File: src/rtl/uart_tx_fifo_pkg.sv
// Shared definitions for the buffered UART transmitter.
// State encodings, line levels and the default bit period.
package uart_tx_fifo_pkg;

    typedef enum logic [2:0] {
        ST_IDLE   = 3'd0,
        ST_START  = 3'd1,
        ST_DATA   = 3'd2,
        ST_PARITY = 3'd3,
        ST_STOP   = 3'd4
    } state_t;

    localparam logic UART_IDLE_LVL  = 1'b1;
    localparam logic UART_START_LVL = 1'b0;
    localparam logic UART_STOP_LVL  = 1'b1;

    localparam int UART_CLKS_PER_BIT = 868;

    function automatic logic even_parity(input logic [7:0] d);
        return ^d;
    endfunction

endpackage

File: src/rtl/sync_fifo.sv
// Small synchronous FIFO with registered occupancy.
// Pushes while full and pops while empty are ignored.
module sync_fifo #(
    parameter int  WIDTH = 8,
    parameter int  DEPTH = 16,
    localparam int AW    = $clog2(DEPTH)
) (
    input  logic             clk,
    input  logic             rst_n,
    input  logic             push,
    input  logic             pop,
    input  logic [WIDTH-1:0] din,
    output logic [WIDTH-1:0] dout,
    output logic             full,
    output logic             empty,
    output logic [AW:0]      level
);

    logic [WIDTH-1:0] mem [DEPTH];
    logic [AW-1:0]    wptr;
    logic [AW-1:0]    rptr;
    logic             do_push;
    logic             do_pop;

    assign full    = (level == (AW+1)'(DEPTH));
    assign empty   = (level == '0);
    assign do_push = push & ~full;
    assign do_pop  = pop & ~empty;
    assign dout    = mem[rptr];

    always_ff @(posedge clk) begin
        if (!rst_n) begin
            wptr  <= '0;
            rptr  <= '0;
            level <= '0;
        end else begin
            if (do_push)
                wptr <= wptr + 1'b1;
            if (do_pop)
                rptr <= rptr + 1'b1;
            if (do_push && !do_pop)
                level <= level + 1'b1;
            else if (!do_push && do_pop)
                level <= level - 1'b1;
        end
    end

    always_ff @(posedge clk) begin
        if (do_push)
            mem[wptr] <= din;
    end

endmodule

File: src/rtl/uart_tx_fifo.sv
// FIFO-buffered UART transmitter, 8N1 by default.
// Define UART_TX_PARITY_EN to add an even parity bit before the stop bit.
module uart_tx_fifo
    import uart_tx_fifo_pkg::*;
#(
    parameter int  CLKS_PER_BIT = UART_CLKS_PER_BIT,
    parameter int  DEPTH        = 16,
    localparam int AW           = $clog2(DEPTH)
) (
    input  logic        i_clk,
    input  logic        i_rst_n,
    input  logic [7:0]  i_wdata,
    input  logic        i_wvalid,
    output logic        o_wready,
    output logic        o_tx,
    output logic        o_busy,
    output logic        o_overflow,
    output logic [AW:0] o_level
);

    localparam int CW = $clog2(CLKS_PER_BIT);
    localparam logic [CW-1:0] BAUD_MAX = CW'(CLKS_PER_BIT - 1);

    state_t        state, state_n;
    logic [CW-1:0] baud, baud_n;
    logic [2:0]    bit_idx, bit_n;
    logic [7:0]    shift, shift_n;
    logic          tx_n;
    logic          pop;
    logic          wrap;
    logic [7:0]    dout;
    logic          full;
    logic          empty;
`ifdef UART_TX_PARITY_EN
    logic          par, par_n;
`endif

    sync_fifo #(
        .WIDTH (8),
        .DEPTH (DEPTH)
    ) u_fifo (
        .clk   (i_clk),
        .rst_n (i_rst_n),
        .push  (i_wvalid),
        .pop   (pop),
        .din   (i_wdata),
        .dout  (dout),
        .full  (full),
        .empty (empty),
        .level (o_level)
    );

    assign o_wready = ~full;
    assign wrap     = (baud == BAUD_MAX);

    always_comb begin
        state_n = state;
        bit_n   = bit_idx;
        shift_n = shift;
        pop     = 1'b0;
        tx_n    = UART_IDLE_LVL;
        baud_n  = (state == ST_IDLE || wrap) ? '0 : baud + 1'b1;
`ifdef UART_TX_PARITY_EN
        par_n   = par;
`endif
        unique case (state)
            ST_IDLE: begin
                if (!empty) begin
                    pop     = 1'b1;
                    shift_n = dout;
                    state_n = ST_START;
`ifdef UART_TX_PARITY_EN
                    par_n   = even_parity(dout);
`endif
                end
            end
            ST_START: begin
                tx_n = UART_START_LVL;
                if (wrap) begin
                    state_n = ST_DATA;
                    bit_n   = 3'd0;
                end
            end
            ST_DATA: begin
                tx_n = shift[0];
                if (wrap) begin
                    shift_n = shift >> 1;
                    bit_n   = bit_idx + 3'd1;
                    if (bit_idx == 3'd7) begin
`ifdef UART_TX_PARITY_EN
                        state_n = ST_PARITY;
`else
                        state_n = ST_STOP;
`endif
                    end
                end
            end
`ifdef UART_TX_PARITY_EN
            ST_PARITY: begin
                tx_n = par;
                if (wrap)
                    state_n = ST_STOP;
            end
`endif
            ST_STOP: begin
                tx_n = UART_STOP_LVL;
                // Chain straight into the next frame when a byte is waiting.
                if (wrap) begin
                    if (!empty) begin
                        pop     = 1'b1;
                        shift_n = dout;
                        state_n = ST_START;
`ifdef UART_TX_PARITY_EN
                        par_n   = even_parity(dout);
`endif
                    end else begin
                        state_n = ST_IDLE;
                    end
                end
            end
            default: begin
                state_n = ST_IDLE;
            end
        endcase
    end

    always_ff @(posedge i_clk) begin
        if (!i_rst_n) begin
            state      <= ST_IDLE;
            baud       <= '0;
            bit_idx    <= 3'd0;
            shift      <= 8'd0;
            o_tx       <= UART_IDLE_LVL;
            o_busy     <= 1'b0;
            o_overflow <= 1'b0;
`ifdef UART_TX_PARITY_EN
            par        <= 1'b0;
`endif
        end else begin
            state      <= state_n;
            baud       <= baud_n;
            bit_idx    <= bit_n;
            shift      <= shift_n;
            o_tx       <= tx_n;
            o_busy     <= (state != ST_IDLE) | (o_level != '0);
            o_overflow <= o_overflow | (i_wvalid & full);
`ifdef UART_TX_PARITY_EN
            par        <= par_n;
`endif
        end
    end

endmodule
File: config.mk
export PLATFORM = ihp-sg13g2
export DESIGN_NAME = uart_tx_fifo
export DESIGN_NICKNAME = d
export VERILOG_FILES = /design/src/rtl/uart_tx_fifo_pkg.sv /design/src/rtl/sync_fifo.sv /design/src/rtl/uart_tx_fifo.sv
export SDC_FILE = /design/constraint.sdc
export NUM_CORES = 1
export LEC_CHECK = 0
export ABC_AREA = 1
export BUFFER_PORTS_ARGS = -buffer_cell sg13g2_buf_2
export CAP_MARGIN = 40
export CORE_UTILIZATION = 48
export DETAILED_ROUTE_END_ITERATION = 6
export PLACE_DENSITY = 0.77
export SYNTH_ARGS = -nofsm -noshare
export SYNTH_HDL_FRONTEND = slang
export SYNTH_SLANG_ARGS = --single-unit
File: constraint.sdc
create_clock -name i_clk -period 1.85 [get_ports i_clk]
set_clock_uncertainty 0.2 [all_clocks]
set_input_delay 0.0925 -clock i_clk [delete_from_list [all_inputs] [get_ports i_clk]]
set_output_delay 0.0925 -clock i_clk [all_outputs]
set_load 0.01 [all_outputs]
== Word-level counts from Yosys, hierarchy flattened ==
Memories as Yosys holds them, arrays and structs flattened. A register that Yosys moved wholly into a read port is not among the register bits.
Cells that the tools add are included.
Widths: inputs -> output; s select.

* Eq/ne operators: 11
* $add $sub $neg: 6
* Reduce and logical (&&, ||, !) cells: 16
* Bitwise operators: 8
* Mux-type cells: 24

{| class="wikitable"
|+ Operators by type and width
! operator !! count
|-
| $mux 8 || 3
|-
| $pmux 8 s3 || 1
|-
| $mux 3 || 7
|-
| $pmux 3 s4 || 1
|-
| $add 10x1->10 const B || 1
|-
| $eq 10x10->1 const B || 1
|-
| $mux 5 || 2
|-
| $ne 2x2->1 const B || 5
|-
| $add 4x1->4 const B || 2
|-
| $mux 4 || 2
|-
| $eq 3x3->1 const B || 2
|-
| $pmux 3 s2 || 1
|-
| $reduce_and 3->1 || 2
|-
| $reduce_bool 3->1 || 2
|-
| $add 5x1->5 const B || 1
|-
| $eq 5x5->1 const B || 1
|-
| $logic_not 5->1 || 1
|-
| $mux 1 || 5
|-
| $reduce_and 5->1 || 1
|-
| $reduce_bool 5->1 || 1
|-
| $sub 5x1->5 const B || 1
|-
| $pmux 1 s2 || 2
|-
| $reduce_bool 2->1 || 2
|-
| $add 3x1->3 const B || 1
|-
| 10 further kinds || 17
|}

* Memories: 1
* Register bits after elaboration: 40
* Memory bits (writable): 128
* Logic and storage cells: 76
* Output and inout bits: 9
* Bits of input ports: 11

{| class="wikitable"
|+ Memories
! name !! depth !! bits a word !! rd ports !! clocked after Yosys merged registers in !! write ports !! line !! source
|-
| u_fifo.mem || 16 || 8 || 1 || 1 || 1 || sync_fifo.sv:19 || <nowiki>logic [WIDTH-1:0] mem [DEPTH];</nowiki>
|}

== Logic depth before layout (Yosys ltp) ==
Gate-level depths: netlist of the first run.

* Depth in word-level cells: 8
* Gate-level depth with buffers: 15
* Mapped depth without buffers: 14

== By module ==
Synthesis of the first run repeated with hierarchy kept, for this count alone.

* Cell total of the unflattened synthesis: 973
* Area, all modules: 15,206.3 sq um

{| class="wikitable"
|+ By module, submodules not included
! module !! cells each !! sequential area each (sq um) !! instances !! area an instance (sq um)
|-
| sync_fifo || 812 || 7,103.4 || 1 || 12,742.4
|-
| uart_tx_fifo || 161 || 1,322.7 || 1 || 2,464.0
|}

== Least setup slack after synthesis of the first run ==
Ideal clock, no wire load.

* Path kind: reg-to-reg
* From: reg u_fifo.level[2]
* To: reg u_fifo.level[4]
* Cell stages (with the launch flop): 16
* Data required time: 1.530 ns
* Setup time: 0.120 ns
* Data arrival time: 1.135 ns
* Slack: 0.396 ns
* Path buffers: 2
* Clock period less this slack: 1.454 ns
* Path through: dfrbpq_1 > buf_8 > nand2b_2 > nor2_2 > nand2_2 > nand2_2 > buf_8 > inv_4 > nand2_2 > nand2_2 > nand2_2 > nand3_1 > nand2_2 > nand2_2 > nand2b_2 > nor2b_2

* Elaborated cells between the ends (all ways): 18
* Classes of those cells: add/sub: 2; eq/ne: 1; mux: 5; bitwise: 4; reduce/logical: 6

{| class="wikitable"
|+ RTL lines
! item !! line !! source
|-
| from (decl) || sync_fifo.sv:16 || <nowiki>output logic [AW:0] level</nowiki>
|-
| from (signal assigned) || sync_fifo.sv:42 || <nowiki>level <= level + 1'b1;</nowiki>
|-
| from (signal assigned) || sync_fifo.sv:44 || <nowiki>level <= level - 1'b1;</nowiki>
|-
| $eq 5x5->1 (*) || sync_fifo.sv:25 || <nowiki>assign full = (level == (AW+1)'(DEPTH));</nowiki>
|-
| $not 1->1 (*) || -- ||
|-
| via o_wready || uart_tx_fifo.sv:14 || <nowiki>output logic o_wready,</nowiki>
|-
| $and 1x1->1 (*) || sync_fifo.sv:27 || <nowiki>assign do_push = push & ~full;</nowiki>
|-
| $logic_not 1->1 || sync_fifo.sv:43 || <nowiki>else if (!do_push && do_pop)</nowiki>
|-
| $logic_and 1x1->1 || sync_fifo.sv:43 ||
|-
| $reduce_bool 2->1 (no source line) || -- ||
|}

The timed path passes the listed nets; every way through them passes the cells marked *. The select of a mux whose other input is x is not followed.
A chain may end at the register's enable or synchronous reset.

== Final worst setup path of the first run ==
* From: reg u_fifo.level[0]
* To: mem u_fifo.mem[15][6]

* Cells in the longest elaborated chain, start to end: 5

{| class="wikitable"
|+ RTL lines
! item !! line !! source
|-
| $eq 5x5->1 || sync_fifo.sv:25 ||
|-
| $not 1->1 || sync_fifo.sv:27 ||
|-
| $and 1x1->1 || sync_fifo.sv:27 ||
|-
| $mux 1 || sync_fifo.sv:49 || <nowiki>if (do_push)</nowiki>
|-
| $mux 1 (implied by the code) || sync_fifo.sv:50 || <nowiki>mem[wptr] <= din;</nowiki>
|-
| to (decl) || sync_fifo.sv:19 ||
|}

Every way passes these cells.

==> metrics.txt, run 1 <==
routed wl Metal3=between 10000 and 15000 um; insertion delay to the later sink of the worst-skew pair=0.38 ns; Syn Area/Cell=15.9 sq um; die width=214 um; number of port buffers=19; outcome=finished, violations left; Final nets=1275; max-fanout violation count=1; htree depth=5; Longest Clk Path Bufs=3; Metal4 routed WL=1330 um; dpl ws=0.127 ns; RSZ-0062 raised after global routing=no; critical path arrival=1.76 ns; placed cells=1197; multi-input logic area=5820 sq um; Flop pwr share=0.515; Worst slew margin=0.875; Critical Path Fanout Max=8; vias in the first global route=a little over 7000; area leader, netlist=dfrbpq_1; combinational share of power=0.164; Synth cell types=30; Final Critical Period=1.72 ns; Root Driver=buf_8; Top Family by Delay on Critical Path=simple AND/OR/NAND/NOR gates; std cell rows=46; grt ovf=0; WP data required=between 1.5 and 2 ns; largest net degree at the start of global routing=17; R2R depth=12; Crit. End Element=flop; initial antenna violation count=0; Metal2 wire length=14900 um; worst flop-to-flop path startpoint=u_fifo.level[0]$_SDFFE_PN0P_; Critical Path, Cell by Cell=inv_2 > nand2_2 > nor2_2 > nand2_2 > nand2_2 > buf_1 > nor2_2 > nand2_2 > nor2_2 > buf_1 > nor2_1 > a21oi_1; IO Pins=20; DRT Wirelength=28500 um; worst hold start=baud[0]$_SDFF_PP0_; final worst slack=between 0.1 and 0.15 ns; Hold EP=baud[0]$_SDFF_PP0_; Antenna Nets Post-Route=0; HP Class=reg -> reg; top_reg_cell synth=dfrbpq_1; Worst Path Buf+Inv=3; dpl cell area=17000 sq um; Area Growth Syn to Fin=22.0%; Worst-path clk slew=0.03 ns; routed len/inst=22.4 um; slowest CP cell=dfrbpq_1; Final Total Pwr=11.9 mW; power per cell area=approximately 630 nW/um^2; hold path depth=1; FF-to-FF setup slack=0.13 ns; Fin. Hold Viols=0; Yosys top cell area share=0.548; Routability Congestion=around 0.46; leakage power=approximately 900 nW; Post-Syn Instances=970; commonest cells in the netlist=dfrbpq_1 (172), o21ai_1 (166), nand2_1 (139), a21oi_1 (85), nand3_1 (82); CP Class=reg -> reg; flops & latches, synth=172; detailed-route vias per instance=5.57; FMAX=582 MHz; Syn Std Cell Area=between 15000 and 20000 sq um; peak supply drop=17.7 mV; setup total negative slack=0 ns; sequential share of the synthesized area=0.548; setup violators final=0; violated checks=fanout limit; Starting DRT DRC Count=roughly 460; Clock Power Share=0.320; # DRC=0; measured slew at the worst slew-check pin=between 0.3 and 0.4 ns; Syn. warnings=1; Final Core Density=0.604; Net Sw Frac=0.225; number of buffers created by CTS=49; Max-Cap Viols=0; Placeable Area=31000 sq um; die height=214 um; switching pwr=2.67 mW; total track usage=0.0853; Final period util=0.929; die area=roughly 46000 sq um; # Taps=0; fill cell count=1596; fin area=18800 sq um; share of layout cells above drive strength 1=0.119; Reg-to-Reg End=u_fifo.mem[15][6]$_DFFE_PP_; final std cells w/o fill=1274; Hold WS=0.0786 ns; via count=7090; crit-path most repeated cell=nand2_2; Initial Util=0.495; DR pass1 iterations=5; Critical Path Source Type=flop; HPWL after DPL=21200 um; Synth area leaders=dfrbpq_1 (55%), o21ai_1 (9.8%), nand2_1 (6.6%), a21oi_1 (5.0%), nand3_1 (4.8%); FF+latch area=8430 sq um; TritonCTS clock tree=done; # diodes=0; global-route wire length before repair=between 40000 and 50000 um; pins over their slew limit=0; top-count cell post-synth=dfrbpq_1; max incr delay on CP=0.26 ns; CTS sink count=about 170; P_int=around 9.2 mW
power groups by stage:
| stage | Combinational [mW] | Sequential (mW) | Clock [mW] |
|---|---|---|---|
| after floorplan | 1.45 | 6.08 | 0 |
| after global placement | 1.87 | 6.16 | 0 |
| after detailed placement | 1.91 | 6.17 | 0 |
| after CTS | 1.93 | 6.13 | 3.83 |
| after global routing | 2.18 | 6.18 | 4.01 |
| final | 1.95 | 6.12 | 3.80 |
worst max path at each step:
stage / startpoint / endpoint / slack, ns / cells past startpoint
global route: u_fifo.level[1]$_SDFFE_PN0P_ / u_fifo.mem[12][0]$_DFFE_PP_ / 0.01 / 11
CTS: u_fifo.level[2]$_SDFFE_PN0P_ / u_fifo.mem[9][5]$_DFFE_PP_ / 0.12 / 8
global placement: u_fifo.level[2]$_SDFFE_PN0P_ / u_fifo.mem[3][5]$_DFFE_PP_ / 0.17 / 8
finish: u_fifo.level[0]$_SDFFE_PN0P_ / u_fifo.mem[15][6]$_DFFE_PP_ / 0.13 / 12
floorplan: u_fifo.level[2]$_SDFFE_PN0P_ / u_fifo.level[4]$_SDFFE_PN0P_ / 0.40 / 15
detailed placement: u_fifo.level[2]$_SDFFE_PN0P_ / u_fifo.mem[9][5]$_DFFE_PP_ / 0.13 / 8
worst register-to-register path: cells and delay by family, from the launching register on:
family                 cells  stage delay (ns)
AOI/OAI and AO/OA          1             0.08
buffers and inverters      3             0.38
DFF                        1             0.26
and+or+nand+nor            8             0.66
flip-flops by register name (all words and copies together) (netlist names), 3 cells and up, named ones only:
| register | flops |
|---|---|
| u_fifo.mem | 128 |
| u_fifo.level | 5 |
| u_fifo.wptr | 4 |
| shift | 8 |
| state | 3 |
| baud | 10 |
| u_fifo.rptr | 4 |
| bit_idx | 3 |
layout by cell type, fill, tap and decap left out, types with 3 or more instances in the layout:
master,instances
a21oi_1,85
buf_1,86
buf_16,16
buf_2,28
buf_8,40
dfrbpq_1,171
dlygate4sd3_1,10
inv_1,83
inv_2,7
inv_4,3
nand2_1,139
nand2_2,35
nand2b_1,53
nand3_1,82
nor2_1,36
nor2_2,8
nor2b_1,5
nor3_1,20
nor3_2,7
o21ai_1,166
or2_1,7
tiehi,172
logic make-up (layout without fill, tap and decap cells):
kind of cell / count (synthesis) / in the layout / synth area share
compound gates: 255 / 255 / 0.152
xor+xnor: 2 / 2 / 0.00189
buf+inv: 141 / 274 / 0.0729
flops: 172 / 172 / 0.548
other cells: 1 / 172 / 0.000472
simple gates: 399 / 399 / 0.225
what timing repair did:
| item | CTS | global route |
|---|---|---|
| setup buffers | 0 | 6 |
| hold buffers | 10 | 0 |
| setup endpoints to repair | 0 | 22 |
| gates resized for setup | 0 | 1 |
| hold endpoints to repair | 98 | 0 |
cell type report:
cell class,count,area share
Clock buffer,49,0.0802
Clock inverter,12,0.00348
Inverter,81,0.0251
Multi-Input combinational cell,656,0.310
Sequential cell,172,0.449
Tie cell,172,0.0666
Timing Repair Buffer,132,0.0651
per-layer routing:
| metal | vias up | global-route usage | part of all wire |
|---|---|---|---|
| Metal1 | 3759 | - | - |
| Metal4 | 2 | 0.00241 | 0.047 |
| Metal5 | - | 0 | 0.00039 |
| Metal3 | 178 | 0.133 | 0.43 |
| Metal2 | 3151 | 0.214 | 0.52 |
Note: power is estimated with default switching activity, not from simulation.
==> inputs of run 2 (changes only) <==
--- a/config.mk
+++ b/config.mk
@@ -5,7 +5,7 @@
 export SDC_FILE = /design/constraint.sdc
 export NUM_CORES = 1
 export LEC_CHECK = 0
-export ABC_AREA = 1
+export ABC_AREA = 0
 export BUFFER_PORTS_ARGS = -buffer_cell sg13g2_buf_2
 export CAP_MARGIN = 40
 export CORE_UTILIZATION = 48
==> run 2 against run 1 <==
The run still ends with fanout limit unresolved; hold slack better by 0.023 ns; flip-flop and latch count unchanged; count of clock-buffer cells in the layout is the same; sequential power fell by 5.6%; die area up 0.19%; area after synthesis is 0.22% higher; core utilization decreased by 2.4 points; critical endpoint is now u_fifo.mem[15][5]$_DFFE_PP_; highest routed layer is now Metal4.
==> metrics.txt, run 2 <==
RSZ-0062 raised after global routing=yes (was no); Longest Clk Path Bufs=3 (unchanged); Area Growth Syn to Fin=19.5% (was 22.0%); # diodes=0 (unchanged); initial antenna violation count=0 (unchanged); Largest Register=u_fifo.mem (unchanged); IO Pins=20 (unchanged); multi-input logic area=6170 sq um (was 5820 sq um); max-fanout violation count=1 (unchanged); htree depth=5 (unchanged); violated checks=fanout limit (unchanged); # DRC=0 (unchanged); die width=214 um (about the same); std cell rows=47 (was 46); DRT Wirelength=25400 um (was 28500 um); Post-Syn Instances=719 (was 970); CTS sink count=172 (unchanged); vias in the first global route=6123 (was 7103); Syn. warnings=1 (unchanged); hold path depth=2 (was 1); Synth cell types=37 (was 30); Final nets=980 (was 1275); placed cells=904 (was 1197); fill cell count=1577 (was 1596); Fin. Hold Viols=0 (unchanged); critical path arrival=1.86 ns (was 1.76 ns); commonest cells in the netlist=dfrbpq_1 (172), mux2_1 (140), nor2_1 (50), buf_1 (42), nand2_1 (38) (was dfrbpq_1 (172), o21ai_1 (166), nand2_1 (139), a21oi_1 (85), nand3_1 (82)); setup violators final=0 (unchanged); Hold WS=0.101 ns (was 0.0786 ns); R2R depth=4 (was 12); Syn Area/Cell=21.4 sq um (was 15.9 sq um); top_reg_cell synth=dfrbpq_1 (unchanged); biggest regs=u_fifo.mem x128, baud x10, shift x8 (unchanged); leakage power=954 nW (was 879 nW); top-count cell post-synth=dfrbpq_1 (unchanged); Final period util=0.982 (was 0.929); worst flop-to-flop path startpoint=u_fifo.level[0]$_SDFFE_PN0P_ (unchanged); Max-Cap Viols=0 (unchanged); routed len/inst=26.0 um (was 22.4 um); outcome=finished, violations left (unchanged); largest net degree at the start of global routing=17 (unchanged); Synth area leaders=dfrbpq_1 (55%), mux2_1 (16%), mux4_1 (4.7%), nor2_1 (2.4%), buf_1 (2.0%) (was dfrbpq_1 (55%), o21ai_1 (9.8%), nand2_1 (6.6%), a21oi_1 (5.0%), nand3_1 (4.8%)); DR pass1 iterations=4 (was 5); Initial Util=0.486 (was 0.495); Yosys top cell area share=0.547 (was 0.548); most frequent cells in the layout=dfrbpq_1 (172), tiehi (172), mux2_1 (140) (was tiehi (172), dfrbpq_1 (171), o21ai_1 (166)); Syn Std Cell Area=15400 sq um (about the same); Final Critical Period=1.82 ns (was 1.72 ns); TritonCTS clock tree=done (unchanged); sequential share of the synthesized area=0.547 (was 0.548); Critical Path Source Type=flop (unchanged); flops & latches, synth=172 (unchanged); number of port buffers=19 (unchanged); number of buffers created by CTS=49 (unchanged); Routability Congestion=0.454 (was 0.457); Starting DRT DRC Count=233 (was 457); grt ovf=0 (unchanged); Worst-path clk slew=0.03 ns (about the same); total track usage=0.0768 (was 0.0853); HPWL after DPL=18500 um (was 21200 um); power per cell area=600 nW/um^2 (was 633 nW/um^2); # Taps=0 (unchanged); FMAX=550 MHz (was 582 MHz); worst hold start=shift[4]$_SDFFE_PN0P_ (was baud[0]$_SDFF_PP0_); area leader, netlist=dfrbpq_1 (unchanged); Worst slew margin=0.676 (was 0.875); Antenna Nets Post-Route=0 (unchanged); fin area=18400 sq um (was 18800 sq um); die area=45900 sq um (was 45800 sq um); via count=5737 (was 7090); FF+latch area=8430 sq um (about the same); Root Driver=buf_8 (unchanged); detailed-route vias per instance=5.86 (was 5.57); dpl cell area=16600 sq um (was 17000 sq um); WP data required=1.89 ns (was 1.90 ns); measured slew at the worst slew-check pin=0.813 ns (was 0.315 ns); insertion delay to the later sink of the worst-skew pair=0.37 ns (was 0.38 ns); share of layout cells above drive strength 1=0.0940 (was 0.119); CP Class=reg -> reg (unchanged); CP startpoint=u_fifo.level[0]$_SDFFE_PN0P_ (unchanged); Crit. End Element=flop (unchanged); Placeable Area=31700 sq um (was 31000 sq um); max reg flops=128 (unchanged); final std cells w/o fill=979 (was 1274); die height=214 um (about the same); peak supply drop=6.44 mV (was 17.7 mV); Critical Path Fanout Max=8 (unchanged); global-route wire length before repair=40600 um (was 45200 um); pins over their slew limit=0 (unchanged); HP Class=reg -> reg (unchanged)
[run 2: cell count changes after synthesis, sizes merged, moves of 33 or more]
cell | before | now
nand2b | 55 | 22
nand3 | 82 | 9
nand2 | 174 | 38
a21oi | 87 | 32
inv | 81 | 21
o21ai | 166 | 24
mux2 | 0 | 149
[run 2: logic make-up (layout without fill, tap and decap cells)]
logic type             Yosys count  in the layout  share of synthesized area
other                            1            172                   0.000471
AO/OA/AOI/OAI                   83             83                     0.0548
XOR/XNOR                        16             16                     0.0151
flip-flops                     172            172                      0.547
AND/OR/NAND/NOR                187            187                      0.107
multiplexers                   168            168                      0.223
buffers and inverters           92            181                     0.0525
[run 2: path summary, 6_finish.rpt]
path / endpoint / slack, ns
worst max-delay path: u_fifo.mem[15][5]$_DFFE_PP_ / 0.03
worst min-delay path: shift[4]$_SDFFE_PN0P_ / 0.10
worst max register to register: u_fifo.mem[15][5]$_DFFE_PP_ / 0.03
worst min register to register: shift[4]$_SDFFE_PN0P_ / 0.10
[run 2: worst max-delay path, stage by stage (launching register included)]
cell	delay, ns
dfrbpq_1	0.22
or4_2	0.14
o21ai_1	0.17
nor3_1	0.66
mux2_1	0.29
[run 2: power breakdown]
group,internal [mW],switching (mW)
Combinational,0.737,0.720
Clock,2.58,1.21
Sequential,5.60,0.185
[run 2: cell type report]
class,instances,share of cell area
clock buffer,49,0.0817
clock inverter,12,0.00355
inverter,21,0.00621
multi-input combinational,454,0.335
sequential,172,0.458
tie,172,0.0678
timing repair buffer,99,0.0478
[run 2: per-stage QoR]
stage | setup TNS, ns | setup slack [ns] | util | total power, mW
after CTS | 0 | 0.0515 | 0.579 | 11.0
after floorplan | 0 | 0.370 | - | 6.94
after detailed placement | 0 | 0.0793 | 0.524 | 7.22
after global placement | 0 | 0.138 | 0.524 | 7.19
final | 0 | 0.0328 | 0.580 | 11.0
after global routing | -2.71 | -0.0970 | 0.580 | 11.4
[run 2: what timing repair did]
action,in CTS,in global routing
hold buffers,11,0
setup endpoints to repair,0,45
endpoints found under the hold margin,155,0
resized for setup,0,1
setup buffers,0,3
[run 2: per-layer routing]
metal / part of all wire / GRT usage / wire length [um]
Metal2: 0.52 / 0.186 / 13300
Metal3: 0.45 / 0.126 / 11400
Metal4: 0.028 / 0.00106 / 703
Metal5: 0 / 0 / 0
==> inputs of run 3 (changes only) <==
--- a/config.mk
+++ b/config.mk
@@ -6,7 +6,7 @@
 export NUM_CORES = 1
 export LEC_CHECK = 0
 export ABC_AREA = 0
-export BUFFER_PORTS_ARGS = -buffer_cell sg13g2_buf_2
+export BUFFER_PORTS_ARGS = -buffer_cell sg13g2_buf_1
 export CAP_MARGIN = 40
 export CORE_UTILIZATION = 48
 export DETAILED_ROUTE_END_ITERATION = 6
==> run 3 against run 2 <==
Final cell count fell by 0.20%; wire length fell by 1.4%; flip-flop and latch count is the same; sequential power is essentially flat; the flow finishes with violations (DRC, fanout limit); register-to-register slack barely moved; total power shrank 0.46%; cell area barely moved; combinational power hardly changed; die area unchanged; fmax decreased by 0.76%.
==> metrics.txt, run 3 (synthesis gave the netlist of run 2 again) <==
P_int=8.92 mW (about the same); max-fanout violation count=1 (unchanged); max reg flops=128 (unchanged); Final Critical Period=1.83 ns (was 1.82 ns); worst flop-to-flop path startpoint=u_fifo.level[1]$_SDFFE_PN0P_ (was u_fifo.level[0]$_SDFFE_PN0P_); Worst-path clk slew=0.03 ns (about the same); largest net degree at the start of global routing=17 (unchanged); biggest regs=u_fifo.mem x128, baud x10, shift x8 (unchanged); die area=45900 sq um (unchanged); Antenna Nets Post-Route=0 (unchanged); most frequent cells in the layout=dfrbpq_1 (172), tiehi (172), mux2_1 (140) (unchanged); Root Driver=buf_8 (unchanged); worst hold start=shift[2]$_SDFFE_PN0P_ (was shift[4]$_SDFFE_PN0P_); Final Total Pwr=11.0 mW (about the same); share of layout cells above drive strength 1=0.0819 (was 0.0940); # Taps=0 (unchanged); Hold EP=shift[2]$_SDFFE_PN0P_ (was shift[4]$_SDFFE_PN0P_); detailed-route vias per instance=5.79 (was 5.86); Clock Power Share=0.343 (was 0.344); grt Metal2 use=0.185 (was 0.186); FF-to-FF setup slack=0.02 ns (was 0.03 ns); switching pwr=2.07 mW (was 2.12 mW); leakage power=955 nW (was 954 nW); # diodes=0 (unchanged); number of port buffers=19 (unchanged); setup violators final=0 (unchanged); Flop pwr share=0.524 (about the same); Area Growth Syn to Fin=19.4% (was 19.5%); Final period util=0.990 (was 0.982); vias in the first global route=5988 (was 6123); routed len/inst=25.7 um (was 26.0 um); power per cell area=597 nW/um^2 (was 600 nW/um^2); # DRC=1 (was 0); number of buffers created by CTS=49 (unchanged); DRT Wirelength=25100 um (was 25400 um); measured slew at the worst slew-check pin=0.679 ns (was 0.813 ns); Routability Congestion=0.470 (was 0.454); Worst slew margin=0.729 (was 0.676); Initial Util=0.486 (unchanged); HP Class=reg -> reg (unchanged); R2R depth=5 (was 4); Final Core Density=0.580 (about the same); TritonCTS clock tree=done (unchanged); Longest Clk Path Bufs=3 (unchanged); outcome=finished, violations left (unchanged); CP Class=reg -> reg (unchanged); peak supply drop=10.6 mV (was 6.44 mV); Critical Path Fanout Max=8 (unchanged); Starting DRT DRC Count=309 (was 233); HPWL after DPL=18600 um (was 18500 um); hold path depth=2 (unchanged); initial antenna violation count=0 (unchanged); IO Pins=20 (unchanged); grt ovf=0 (unchanged); Fin. Hold Viols=0 (unchanged); CTS sink count=172 (unchanged); die height=214 um (unchanged); Reg-to-Reg End=u_fifo.mem[2][7]$_DFFE_PP_ (was u_fifo.mem[15][5]$_DFFE_PP_); Critical Path Source Type=flop (unchanged); Metal4 Track Usage GR=0.000580 (was 0.00106); WP data required=1.90 ns (was 1.89 ns); insertion delay to the later sink of the worst-skew pair=0.38 ns (was 0.37 ns); Final nets=978 (was 980); Crit. End Element=flop (unchanged); Max-Cap Viols=0 (unchanged); GRT Max-Usage Layer=Metal2 (unchanged); std cell rows=47 (unchanged); Largest Register=u_fifo.mem (unchanged); htree depth=5 (unchanged); GR Metal3 Demand/Resource=0.122 (was 0.126); total track usage=0.0755 (was 0.0768); die width=214 um (unchanged); pins over their slew limit=0 (unchanged); RSZ-0062 raised after global routing=yes (unchanged); global-route wire length before repair=39800 um (was 40600 um); DR pass1 iterations=7 (was 4); via count=5657 (was 5737); Net Sw Frac=0.189 (was 0.192); critical path arrival=1.88 ns (was 1.86 ns); violated checks=DRC, fanout limit (was fanout limit); FMAX=546 MHz (was 550 MHz); combinational share of power=0.132 (about the same); Placeable Area=31700 sq um (unchanged)
## run 3: cell count changes in the layout (fill, tap and decap cells not counted), sizes merged
cell / delta
buf: -2
## run 3: layer usage
| metal | part of all wire | wire length (um) |
|---|---|---|
| Metal4 | 0.025 | 635 |
| Metal2 | 0.52 | 13200 |
| Metal5 | 0 | 0 |
| Metal3 | 0.45 | 11300 |
## run 3: area by class of cell
cell class | count | area [sq um]
clock inverter | 12 | 65.3
clock buffer | 49 | 1500
inverter | 21 | 114
timing repair buffer | 97 | 869
sequential | 172 | 8430
tie | 172 | 1250
fill | 1573 | 13300
multi-input combinational | 454 | 6170
## run 3: power by group through the flow
stage / sequential [mW] / combinational (mW) / clock [mW]
6_report: 5.76 / 1.45 / 3.77
5_1_grt: 5.80 / 1.61 / 4.01
4_1_cts: 5.77 / 1.42 / 3.83
3_5_place_dp: 5.81 / 1.40 / 0
3_3_place_gp: 5.80 / 1.38 / 0
2_1_floorplan: 5.74 / 1.20 / 0
## run 3: how the worst max path moves through the flow
| stage | startpoint | end | slack [ns] |
|---|---|---|---|
| detailed placement | u_fifo.level[1]$_SDFFE_PN0P_ | u_fifo.mem[1][0]$_DFFE_PP_ | 0.04 |
| floorplan | u_fifo.level[0]$_SDFFE_PN0P_ | u_fifo.mem[14][0]$_DFFE_PP_ | 0.37 |
| finish | u_fifo.level[1]$_SDFFE_PN0P_ | u_fifo.mem[2][7]$_DFFE_PP_ | 0.02 |
| CTS | u_fifo.level[1]$_SDFFE_PN0P_ | u_fifo.mem[1][0]$_DFFE_PP_ | 0.008 |
| global route | u_fifo.level[1]$_SDFFE_PN0P_ | u_fifo.mem[1][0]$_DFFE_PP_ | -0.12 |
| global placement | u_fifo.level[1]$_SDFFE_PN0P_ | u_fifo.mem[5][1]$_DFFE_PP_ | 0.09 |
## run 3: what timing repair did
item / in CTS / in global routing
hold buffers: 11 / 0
resized for setup: 0 / 1
endpoints found under the setup margin: 0 / 63
setup buffers: 0 / 4
hold endpoints to repair: 137 / 0
## run 3: metrics by stage
step | area [sq um] | cells | setup TNS (ns) | worst slack [ns] | hold WS [ns]
floorplan | 16700 | 890 | 0 | 0.370 | 0.0598
global placement | 16600 | 901 | 0 | 0.0866 | 0.0829
detailed placement | 16600 | 901 | 0 | 0.0357 | 0.0957
CTS | 18400 | 973 | 0 | 0.00836 | 0.0928
global route | 18400 | 977 | -2.99 | -0.116 | 0.109
finish | 18400 | 977 | 0 | 0.0188 | 0.105
## run 3: critical path, stage by stage, from the launching register on
cell and delay (ns):
dfrbpq_1 0.25, or4_2 0.15, o21ai_1 0.13, nor3_1 0.33, nand2_1 0.43, mux2_1 0.21
